--- config.mk ---
export PLATFORM = ihp-sg13g2
export DESIGN_NAME = fetch_unit
export DESIGN_NICKNAME = d
export VERILOG_FILES = /design/src/rtl/fetch_unit.sv
export SDC_FILE = /design/constraint.sdc
export NUM_CORES = 1
export LEC_CHECK = 0
export ABC_AREA = 1
export BUFFER_PORTS_ARGS = -buffer_cell sg13g2_buf_4
export CORE_MARGIN = 18
export CORE_UTILIZATION = 45
export CTS_CLUSTER_DIAMETER = 50
export DETAILED_ROUTE_END_ITERATION = 10
export GPL_ROUTABILITY_DRIVEN = 0
export PLACE_DENSITY = 0.71
export SLEW_MARGIN = 5
export SYNTH_ARGS = -nofsm -noshare
export SYNTH_HDL_FRONTEND = slang
export SYNTH_SLANG_ARGS = --single-unit
--- constraint.sdc ---
create_clock -name clk -period 2.49 [get_ports clk]
set_clock_uncertainty 0.15 [all_clocks]
set_input_delay 0.249 -clock clk [delete_from_list [all_inputs] [get_ports clk]]
set_output_delay 0.249 -clock clk [all_outputs]
set_load 0.01 [all_outputs]
--- src/rtl/fetch_unit.sv ---
// -----------------------------------------------------------------------------
// fetch_unit
//   Instruction fetch stage in front of a combinational instruction memory.
//   Owns the program counter, captures each returned word together with its PC
//   into a small fetch FIFO, and presents the FIFO head to decode over a
//   valid/ready handshake. A redirect from execute flushes the FIFO and
//   restarts fetching at the (word-aligned) target.
//
// Ports
//   clk            in   clock, all state on rising edge
//   rst_n          in   synchronous active-low reset
//   instr_addr     out  byte address to instruction memory (registered PC)
//   instr_in       in   instruction word returned for instr_addr
//   redirect_valid in   flush FIFO and refetch from redirect_pc
//   redirect_pc    in   redirect target, low two bits ignored
//   out_valid      out  FIFO head holds an instruction
//   out_ready      in   decode accepts the head this cycle
//   out_instr      out  instruction at FIFO head (0 when empty)
//   out_pc         out  PC of instruction at FIFO head (0 when empty)
// -----------------------------------------------------------------------------
module fetch_unit #(
  parameter int                    ADDR_WIDTH = 32,
  parameter int                    DATA_WIDTH = 32,
  parameter logic [ADDR_WIDTH-1:0] RESET_PC   = '0,
  parameter int                    FIFO_DEPTH = 2
) (
  input  logic                  clk,
  input  logic                  rst_n,
  output logic [ADDR_WIDTH-1:0] instr_addr,
  input  logic [DATA_WIDTH-1:0] instr_in,
  input  logic                  redirect_valid,
  input  logic [ADDR_WIDTH-1:0] redirect_pc,
  output logic                  out_valid,
  input  logic                  out_ready,
  output logic [DATA_WIDTH-1:0] out_instr,
  output logic [ADDR_WIDTH-1:0] out_pc
);

  localparam int PTR_W   = $clog2(FIFO_DEPTH);
  localparam int CNT_W   = PTR_W + 1;
  localparam int ENTRY_W = ADDR_WIDTH + DATA_WIDTH;
  localparam logic [CNT_W-1:0] DEPTH_C = CNT_W'(FIFO_DEPTH);

  logic [ADDR_WIDTH-1:0] fetch_pc_q, fetch_pc_d;
  logic [PTR_W-1:0]      rd_ptr_q, rd_ptr_d;
  logic [PTR_W-1:0]      wr_ptr_q, wr_ptr_d;
  logic [CNT_W-1:0]      count_q, count_d;

  // Entry storage carries no reset: validity is tracked by count_q alone.
  logic [ENTRY_W-1:0]    fifo_mem [FIFO_DEPTH];

  logic                  pop;
  logic                  push;
  logic                  can_push;
  logic [ADDR_WIDTH-1:0] redirect_pc_aligned;
  logic [ENTRY_W-1:0]    wr_data;
  logic [ENTRY_W-1:0]    head;

  // Masking (rather than slicing) keeps every redirect_pc bit in use.
  assign redirect_pc_aligned = redirect_pc & ~ADDR_WIDTH'(3);

  assign instr_addr = fetch_pc_q;
  assign out_valid  = (count_q != '0);
  assign head       = fifo_mem[rd_ptr_q];

  // Outputs are forced to zero while empty so the bus is clean after reset
  // even though the storage itself is never cleared.
  assign out_pc    = out_valid ? head[ENTRY_W-1:DATA_WIDTH] : '0;
  assign out_instr = out_valid ? head[DATA_WIDTH-1:0]       : '0;

  always_comb begin
    pop        = out_valid & out_ready & ~redirect_valid;
    // A pop frees a slot on the same edge, so a full FIFO keeps streaming.
    can_push   = (count_q < DEPTH_C) | pop;
    push       = ~redirect_valid & can_push;
    wr_data    = {fetch_pc_q, instr_in};

    fetch_pc_d = fetch_pc_q;
    rd_ptr_d   = rd_ptr_q;
    wr_ptr_d   = wr_ptr_q;
    count_d    = count_q;

    if (redirect_valid) begin
      fetch_pc_d = redirect_pc_aligned;
      rd_ptr_d   = '0;
      wr_ptr_d   = '0;
      count_d    = '0;
    end else begin
      if (push) begin
        wr_ptr_d   = wr_ptr_q + PTR_W'(1);
        fetch_pc_d = fetch_pc_q + ADDR_WIDTH'(4);
      end
      if (pop) begin
        rd_ptr_d = rd_ptr_q + PTR_W'(1);
      end
      case ({push, pop})
        2'b10:   count_d = count_q + CNT_W'(1);
        2'b01:   count_d = count_q - CNT_W'(1);
        default: count_d = count_q;
      endcase
    end
  end

  always_ff @(posedge clk) begin
    if (!rst_n) begin
      fetch_pc_q <= RESET_PC;
      rd_ptr_q   <= '0;
      wr_ptr_q   <= '0;
      count_q    <= '0;
    end else begin
      fetch_pc_q <= fetch_pc_d;
      rd_ptr_q   <= rd_ptr_d;
      wr_ptr_q   <= wr_ptr_d;
      count_q    <= count_d;
    end
  end

  always_ff @(posedge clk) begin
    if (rst_n && push) begin
      fifo_mem[wr_ptr_q] <= wr_data;
    end
  end

endmodule

Yosys cells after proc, flatten, opt, wreduce, memory -nomap -nowiden
Memories as Yosys holds them, arrays and structs flattened. A register that Yosys moved wholly into a read port is not among the register bits. Cells that the tools add are included. W data, S select, Z words.

Register bits after elaboration: 36. Latch bits: 0. Memory bits (writable): 128. Memory bits (read-only): 0. Output and inout port bits: 97. Logic and storage cells: 34. Memories: 1.

Memory list: fifo_mem (depth 2, width 64, read ports 1, clocked after memory_dff 1, wr ports 1, RTL line 50) `logic [ENTRY_W-1:0] fifo_mem [FIFO_DEPTH];`.

Add/subtract/negate cells: 5. Multiply operators: 0. Divide/modulo/power cells: 0. Magnitude comparators: 1. Equal/unequal tests: 2. Shift-type cells: 0. Mux-type cells: 9. Bitwise gates (word level): 6. Reduce and logical (&&, ||, !) cells: 5.

Operators with widths (number): $mux W32 (4); $add A32 B3 Y32 const B (1); $reduce_bool A2 Y1 (3); $mux W1 (4); $pmux W2 S2 (1); $and A1 B1 Y1 (3); $add A1 B1 Y1 const B (2); $add A2 B1 Y2 const B (1); $eq A2 B1 Y1 const B (1); $eq A2 B2 Y1 const B (1); $lt A2 B2 Y1 const B (1); $not A1 Y1 (2); $reduce_or A2 Y1 (1); $sub A2 B1 Y2 const B (1); $logic_and A1 B1 Y1 (1); $or A1 B1 Y1 (1).

Depth between registers and ports, before layout
Gate-level depths: netlist (run 1).

Word-level depth: 8. Depth in mapped cells: 15. Gate-level depth less buffers: 14.

Least setup slack after synthesis (run 1)
OpenSTA, ideal clock, no wires.

Kind: reg-to-reg. From: register fetch_pc_q[2] (netlist: instr_addr[2]). To: register fetch_pc_q[31] (netlist: instr_addr[31]). Setup time: 124 ps. Arrival: 2176 ps. Data required time: 2216 ps. Path slack: 40 ps. Stages on the path, launching flop included: 16. Buffers on the path: 1. Clock period less this slack: 2450 ps. Cell sequence: dfrbpq_1 -> nand3_1 -> nor3_2 -> nand4_1 -> nor3_2 -> nand4_1 -> nor3_2 -> nand4_1 -> nor3_2 -> nand4_1 -> buf_4 -> nor3_2 -> nand3_1 -> nand2_1 -> nand3_1 -> a21oi_2.

Cells in the longest elaborated chain, start to end: 3.

Ends and longest elaborated chain: start, declared (RTL line 44) `logic [ADDR_WIDTH-1:0] fetch_pc_q, fetch_pc_d;`; start signal, assigned (RTL line 111) `fetch_pc_q <= fetch_pc_d;`; $add A32 B3 Y32 (RTL line 91) `fetch_pc_d = fetch_pc_q + ADDR_WIDTH'(4);`; $mux W32 (RTL line 89) `if (push) begin`; $mux W32 (RTL line 83) `if (redirect_valid) begin`.

No other way between the ends. The select of a mux whose other input is x is not followed. A chain may end at the register's enable or synchronous reset.

Final worst setup path (run 1)
Same ends and word-level chain as after synthesis.

==> results_dict.tcl, run 1 <==
set metrics [dict create \
    synth_compound_area_frac 0.212 \
    ys.flop_type "dfrbpq_1" \
    yosys.area.top_type "dfrbpq_1" \
    synthXorXnorAreaFrac 0.00317 \
    yosysSeqAreaShare 0.566 \
    ios 165 \
    first_pass_iters 4 \
    fillCellCount 1483 \
    holdCritPathClass "in -> reg" \
    synthMostInstantiatedCell "o21ai_1" \
    dieHeight_um 211 \
    max_freq_mhz 415 \
    n_antenna_cell 0 \
    cts.sinks 159 \
    wl_metal2_mm 15.5 \
    yosys.area_share.simple 0.126 \
    synth_top_area_frac 0.566 \
    cp-end-kind "flop" \
    drive_gt1_frac 0.169 \
    initial_core_util 0.454 \
    synth_comb_area_leader "compound AO/OA/AOI/OAI gates" \
    slew_headroom 0.764 \
    path_class "reg -> reg" \
    drv_fanout 1 \
    placed_cells 1257 \
    fin_cells 1382 \
    clkLatencyLatePin_ns 0.37 \
    fin_util 0.666 \
    grt-ovfl-total 0 \
    failed_checks "fanout limit" \
    via_per_inst 5.10 \
    die_area_um2 44500 \
    period_share 0.967 \
    required_ns 2.58 \
    synthTopCellsByCount "o21ai_1, nand2_1, dfrbpq_1" \
    maxCapViolCount 0 \
    wl_mm 29.0 \
    slew_violations 0 \
    rsz0062_at_grt "yes" \
    ir_drop_mv 8.11 \
    vias 7047 \
    htree_levels 5 \
    core_um2 30300 \
    antenna_found_initial 0 \
    syn_avg_cell_area_um2 15.2 \
    critPathArrivalTime_ns 2.50 \
    metal4_wirelength_um 342 \
    cp-start-kind "flop" \
    portBuffers 158 \
    n_tap_cell 0 \
    max-clock-path-buffers 3 \
    path_clk_slew_ns 0.03 \
    syn2layout_area_growth_pct 46.7 \
    cts-root-buf "buf_8" \
    dpl.hpwl_mm 21.9 \
    final-hold-violation-count 0 \
    grt_start_max_net_pins 17 \
    syn-cell-area_um2 13800 \
    core.rowCount 46 \
    status "finished with violations" \
    numCtsBuffers 49 \
    period_needed_ns 2.41 \
    yosysUniqueCellTypes 21 \
    worst_pin_slew_ns 0.592 \
    setup_tns_ns 0 \
    drt_iter0_markers 275 \
    crit_fanout 4 \
    post-route-drc-count 0 \
    setup_viol 0 \
    grt_pass1_wl_mm 46.4 \
    p_per_area_nw_per_um2 367 \
    ant_nets 0 \
    syn_inst 905 \
    yosys_warnings 1 \
    grt.total_usage 0.0881 \
    final_nets 1451 \
    synthMuxAreaShare 0 \
    synthTopCellsByArea "dfrbpq_1, o21ai_1, nand2_1" \
    cts_tree "done" \
    dr_wl_metal3_mm 13.2 \
    first_global_vias 7353 \
    wl_per_cell_um 21.0 \
    ys_seq_elements 159 \
    die_w_um 211 \
    cellLeakagePower_nw 794 \
]
-- power breakdown --
| group | total, mW | internal, mW | switching, mW |
|---|---|---|---|
| logic | 0.649 | 0.318 | 0.331 |
| registers | 4.00 | 3.89 | 0.116 |
| clock network | 2.75 | 1.90 | 0.846 |
| total | 7.40 | 6.11 | 1.29 |
-- final cells by class --
| cell class | count | area [um^2] | area share |
|---|---|---|---|
| tie cells | 163 | 1180 | 0.0586 |
| clock buffers | 49 | 1500 | 0.0745 |
| repair buffers | 333 | 4220 | 0.209 |
| clock inverters | 1 | 5.44 | 0.000270 |
| multi-input cells | 538 | 4720 | 0.234 |
| flip-flops and latches | 159 | 7790 | 0.386 |
| inverters | 139 | 760 | 0.0377 |
-- flip-flops by register name (all words and copies together) (netlist names), named ones only --
name / flops
rd_ptr_q: 1
instr_addr: 30
fifo_mem: 124
wr_ptr_q: 1
count_q: 2
-- cell usage in the layout (no fill, tap or decap), types with 3 or more instances in the layout --
master / count
nor3_2: 5
nand3_1: 31
a22oi_1: 30
tielo: 4
dfrbpq_1: 158
buf_8: 36
inv_1: 138
nor2_1: 10
buf_1: 98
tiehi: 159
nand2_1: 157
a21oi_1: 94
o21ai_1: 190
nand2_2: 3
buf_16: 16
nor3_1: 3
buf_2: 8
buf_4: 159
dlygate4sd3_1: 65
nand4_1: 5
-- critical path: stages, from the launching register on --
cell	delay, ns
dfrbpq_2	0.18
nand3_1	0.12
nor3_2	0.16
nand4_1	0.20
nor3_2	0.13
nand4_1	0.11
buf_2	0.11
nor3_2	0.11
nand4_1	0.19
nor3_2	0.12
nand4_1	0.10
buf_2	0.11
nor3_2	0.12
nand3_1	0.13
nand2_1	0.06
nand3_1	0.09
a21oi_2	0.08
-- timing repair --
action,in CTS,in global routing
endpoints found under the hold margin,95,0
setup buffers,0,10
gates resized for setup,0,11
endpoints found under the setup margin,0,8
hold buffers,65,0
-- logic make-up after synthesis --
group	after synthesis
AO/OA/AOI/OAI	315
XOR/XNOR	3
buffers and inverters	206
flip-flops	159
other	2
AND/OR/NAND/NOR	220
-- routing by layer --
| layer | share of wire | GRT usage | up-vias |
|---|---|---|---|
| Metal4 | 0.012 | 0.000699 | 0 |
| Metal5 | 0 | 0 | - |
| Metal2 | 0.53 | 0.217 | 3093 |
| Metal3 | 0.45 | 0.143 | 60 |
| Metal1 | - | - | 3894 |
-- path summary, 6_finish.rpt --
check                                     start               to  slack, ns  cells after the start
worst max-delay path              instr_addr[2]   instr_addr[31]       0.08                     16
worst min-delay path             redirect_pc[2]    instr_addr[2]       0.02                      3
worst max register to register    instr_addr[2]   instr_addr[31]       0.08                     16
worst min register to register  fifo_mem[1][46]  fifo_mem[1][46]       0.13                      2
-- stage by stage --
stage                     hold WS, ns  area [um^2]  total power [mW]  setup WS (ns)
after floorplan                 0.118        14900              4.33         0.0398
final                          0.0217        20200              7.40         0.0810
after CTS                     0.00531        20100              7.44         0.0189
after global routing           0.0167        20200              7.66         -0.129
after global placement          0.128        17500              4.59          0.139
after detailed placement        0.131        17500              4.61         0.0766
No activity file was read; power rests on OpenSTA's default activity.
==> run 2: changes to the inputs <==
Clock period 2.49 ns to 2.1 ns, I/O delays scaled along.
==> run 2 against run 1 <==
Compared with the run above:
- the flow finishes with violations (fanout limit, setup timing)
- global-route usage up 0.22 points
- total power is 19% higher
- utilization up 0.71 points
- register-to-register slack worse by 0.18 ns
- count of clock-buffer cells in the layout grew 3
- combinational power grew 21%
- final cell count increased by 2.0%
- largest power group unchanged
==> results_dict.tcl, run 2 (synthesis gave the netlist of run 1 again) <==
set metrics [dict create \
    period_share 1.05 \
    r2r_slack_ns -0.1 \
    vias 7321 \
    die_area_um2 44500 \
    dr_wl_metal3_mm 13.2 \
    path_clk_slew_ns 0.03 \
    final_nets 1476 \
    clkLatencyLatePin_ns 0.37 \
    final_common_cell "o21ai_1" \
    status "finished with violations" \
    largest_register_ffs 124 \
    path_class "reg -> reg" \
    critPathArrivalTime_ns 2.29 \
    startpoint "instr_addr[4]" \
    cp-end-kind "flop" \
    seq_area_um2 7790 \
    syn2layout_area_growth_pct 48.3 \
    crit_fanout 3 \
    holdCritPathClass "in -> reg" \
    core.rowCount 46 \
    cts-root-buf "buf_8" \
    cellLeakagePower_nw 782 \
    ant_nets 0 \
    rsz0062_at_grt "yes" \
    setup_slack_ns -0.0976 \
    regMostFlops "fifo_mem" \
    n_antenna_cell 0 \
    wl_per_cell_um 21.4 \
    fillCellCount 1463 \
    drive_gt1_frac 0.169 \
    first_pass_iters 5 \
    antenna_found_initial 0 \
    dieHeight_um 211 \
    core_um2 30300 \
    dpl.hpwl_mm 22.3 \
    grt_pass1_wl_mm 47.3 \
    first_global_vias 7477 \
    multi_input_area_um2 4710 \
    power_mw 8.82 \
    crit_top_cell "nor3_2" \
    whs_ns 0.0638 \
    ios 165 \
    cp_cell_sequence "nand3_1, nor3_2, nand4_1, nor3_2, nand4_1, nor3_2, nand4_1, nor3_2, nand4_1, buf_2, nor3_2, nand3_1, nand2_1, nand3_1, a21oi_2" \
    htree_levels 5 \
    initial_core_util 0.454 \
    wl_mm 30.1 \
    cts_tree "done" \
    worst_pin_slew_ns 0.544 \
    ir_drop_mv 7.89 \
    grt_start_max_net_pins 17 \
    max_freq_mhz 455 \
    die_w_um 211 \
    period_needed_ns 2.20 \
    setup_viol 6 \
    required_ns 2.20 \
    numCtsBuffers 49 \
    max-clock-path-buffers 3 \
    final-hold-violation-count 0 \
    maxCapViolCount 0 \
    grt.total_usage 0.0904 \
    r2r-start "instr_addr[4]" \
    slew_violations 0 \
    cp-start-kind "flop" \
    drv_fanout 1 \
    drt_iter0_markers 302 \
    max_stage_delay_ns 0.18 \
    metal4_wirelength_um 723 \
    post-route-drc-count 0 \
    wl_metal2_mm 16.2 \
    reg2reg_depth 15 \
    cp_slowest_cell "dfrbpq_2" \
    n_tap_cell 0 \
    grt-ovfl-total 0 \
    crit_family "simple AND/OR/NAND/NOR gates" \
    portBuffers 158 \
    critPathBufInv 1 \
    critical_path_depth 15 \
    crit_end "instr_addr[31]" \
    via_per_inst 5.19 \
    failed_checks "fanout limit, setup timing" \
    p_per_area_nw_per_um2 432 \
    cts.sinks 159 \
    final_cell_mix "o21ai_1, buf_4, tiehi" \
    preCtsSetupSlack_ns -0.0993 \
    r2r-end "instr_addr[31]" \
    slew_headroom 0.783 \
]
==> run 2: changes by cell type in the layout (fill, tap and decap cells not counted), sizes merged <==
| cell | before | now |
|---|---|---|
| buf | 317 | 343 |
| dlygate4sd3 | 65 | 67 |
==> run 2: worst min path at each step <==
stage | from | to | slack (ns) | cells after the start
floorplan | fifo_mem[1][0] | fifo_mem[1][0] | 0.12 | 2
global placement | fifo_mem[1][17] | fifo_mem[1][17] | 0.13 | 2
detailed placement | fifo_mem[1][43] | fifo_mem[1][43] | 0.13 | 2
CTS | rst_n | instr_addr[17] | 0.04 | 4
global route | rst_n | instr_addr[17] | 0.06 | 4
finish | rst_n | instr_addr[23] | 0.06 | 4
==> run 2: through the flow <==
| step | instance area [um^2] | setup TNS, ns | instances | util |
|---|---|---|---|---|
| after floorplan | 14900 | -1.46 | 1066 | - |
| after global placement | 17700 | -0.332 | 1282 | 0.584 |
| after detailed placement | 17700 | -0.484 | 1282 | 0.584 |
| after CTS | 20400 | -0.559 | 1405 | 0.672 |
| after global routing | 20400 | -1.88 | 1410 | 0.673 |
| final | 20400 | -0.459 | 1410 | 0.673 |
==> run 2: per-layer routing <==
layer / global-route usage / vias to the layer above / share of wire
Metal1: - / 3953 / -
Metal2: 0.229 / 3231 / 0.54
Metal5: 0 / - / 0
Metal3: 0.142 / 137 / 0.44
Metal4: 0 / 0 / 0.024
==> run 2: what timing repair did <==
action | CTS | global route
setup buffers | 3 | 6
hold buffers | 67 | 0
hold endpoints to repair | 99 | 0
endpoints found under the setup margin | 7 | 10
pin swaps | 0 | 1
gates resized for setup | 1 | 4
==> run 2: layout make-up <==
cell class / instances / area share
Sequential cell: 159 / 0.382
Multi-Input combinational cell: 538 / 0.231
Timing Repair Buffer: 358 / 0.217
Clock buffer: 52 / 0.0748
Tie cell: 163 / 0.0580
Inverter: 139 / 0.0372
Clock inverter: 1 / 0.000267
==> run 2: worst register-to-register path: stages, from the launching register on <==
cell,delay [ns]
dfrbpq_2,0.18
nand3_1,0.12
nor3_2,0.10
nand4_1,0.15
nor3_2,0.12
nand4_1,0.16
nor3_2,0.12
nand4_1,0.18
nor3_2,0.12
nand4_1,0.11
buf_2,0.11
nor3_2,0.10
nand3_1,0.12
nand2_1,0.06
nand3_1,0.09
a21oi_2,0.07
==> run 2: report_power, final <==
group          total (mW)  switching, mW  internal (mW)
registers            4.75          0.136           4.61
logic               0.787          0.403          0.384
clock network        3.29           1.01           2.27
==> run 3: changes to the inputs <==
Settings changed: ABC_CLOCK_PERIOD_IN_PS from default to 2100, GPL_TIMING_DRIVEN from default to 0.
==> run 3 against run 2 <==
Compared with the run above:
- the run still ends with fanout limit, setup timing unresolved
- global-route usage up 1.5 points
- worst hold slack lost 0.049 ns
- sequential power about the same
- flip-flop and latch count is the same
- non-clock buffer count rose by 17
- design area is 0.36% higher
==> results_dict.tcl, run 3 (synthesis gave the netlist of run 1 again) <==
set metrics [dict create \
    holdCritPathClass "in -> reg" \
    n_tap_cell 0 \
    dr_wl_metal3_mm 15.1 \
    crit_fanout 4 \
    path_class "reg -> reg" \
    grt_start_max_net_pins 17 \
    dieHeight_um 211 \
    drive_gt1_frac 0.163 \
    min_path_cells 4 \
    grt.total_usage 0.105 \
    slew_headroom 0.892 \
    core.rowCount 46 \
    cp-end-kind "flop" \
    via_per_inst 5.28 \
    required_ns 2.19 \
    maxCapViolCount 0 \
    die_w_um 211 \
    grt_pass1_wl_mm 54.2 \
    period_share 1.16 \
    whs_ns 0.0152 \
    n_antenna_cell 0 \
    preCtsSetupSlack_ns -0.836 \
    highest_layer "Metal5" \
    antenna_found_initial 0 \
    syn2layout_area_growth_pct 48.8 \
    final_common_cell "o21ai_1" \
    path_clk_slew_ns 0.03 \
    first_global_vias 8029 \
    critPathArrivalTime_ns 2.54 \
    final-hold-violation-count 0 \
    numCtsBuffers 49 \
    setup_viol 9 \
    cts_tree "done" \
    die_area_um2 44500 \
    wl_per_cell_um 24.3 \
    failed_checks "fanout limit, setup timing" \
    reg2reg_depth 17 \
    wl_mm 34.7 \
    core_um2 30300 \
    portBuffers 157 \
    post-route-drc-count 0 \
    fin_util 0.676 \
    fin_area_um2 20500 \
    vias 7526 \
    regMostFlops "fifo_mem" \
    worst_pin_slew_ns 0.270 \
    power_mw 8.85 \
    largest_register_ffs 124 \
    cellLeakagePower_nw 776 \
    wl_metal2_mm 18.6 \
    final_nets 1493 \
    setup_slack_ns -0.345 \
    grt-ovfl-total 0 \
    ant_nets 0 \
    final_cell_mix "o21ai_1, buf_4, tiehi" \
    cp-start-kind "flop" \
    cts.sinks 159 \
    cts-root-buf "buf_8" \
    drt_iter0_markers 387 \
    htree_levels 5 \
    ir_drop_mv 8.10 \
    fillCellCount 1471 \
    placed_area_um2 17600 \
    dpl.hpwl_mm 25.6 \
    metal4_wirelength_um 916 \
    rsz0062_at_grt "yes" \
    p_per_area_nw_per_um2 432 \
    max-clock-path-buffers 3 \
    clkLatencyLatePin_ns 0.37 \
    slew_violations 0 \
    ios 165 \
    first_pass_iters 4 \
    status "finished with violations" \
    drv_fanout 1 \
    initial_core_util 0.454 \
    period_needed_ns 2.44 \
    max_freq_mhz 409 \
]
==> run 3: per-layer routing <==
layer | track usage | vias to the layer above
Metal4 | 0.00180 | 2
Metal3 | 0.161 | 149
Metal2 | 0.271 | 3399
Metal5 | 0 | -
Metal1 | - | 3976
==> run 3: worst max-delay path, cell delays in order (launching register included) <==
cell      delay [ns]
dfrbpq_2        0.18
nand3_1         0.15
nor3_2          0.14
nand4_1         0.14
buf_1           0.11
nor3_2          0.09
nand4_1         0.11
buf_2           0.11
nor3_2          0.10
nand4_1         0.17
nor3_2          0.13
nand4_1         0.12
buf_4           0.11
nor3_2          0.12
nand3_1         0.15
nand2_1         0.06
nand3_1         0.09
a21oi_2         0.07
==> run 3: metrics by stage <==
stage          std cells  setup TNS (ns)
2_1_floorplan       1066           -1.46
3_3_place_gp        1223           -5.99
3_5_place_dp        1281           -6.81
4_1_cts             1433           -3.57
5_1_grt             1425           -4.38
6_report            1425           -2.12
==> run 3: path summary, 6_finish.rpt <==
check                                     start              end  slack, ns
worst min-delay path                      rst_n   instr_addr[14]       0.02
worst max-delay path              instr_addr[2]   instr_addr[31]      -0.34
worst max register to register    instr_addr[2]   instr_addr[31]      -0.34
worst min register to register  fifo_mem[1][63]  fifo_mem[1][63]       0.14
==> run 3: layout make-up <==
class	instances	area [um^2]	area share
clock buffers	50	1510	0.0738
flip-flops and latches	159	7800	0.381
repair buffers	309	4010	0.196
plain buffers	66	494	0.0241
inverters	139	758	0.0370
clock inverters	1	5.44	0.000266
tie cells	163	1180	0.0578
multi-input cells	538	4710	0.230
==> run 3: where the power goes <==
part           internal [mW]  total, mW  switching [mW]
logic                  0.381      0.805           0.424
clock network           2.26       3.30            1.03
registers               4.61       4.74           0.135
==> run 3: timing repair <==
item,in CTS,in global routing
cloned,0,0
pin swaps,9,15
hold endpoints to repair,99,0
setup endpoints to repair,52,76
hold buffers,66,0
gates resized for setup,2,13
setup buffers,35,4
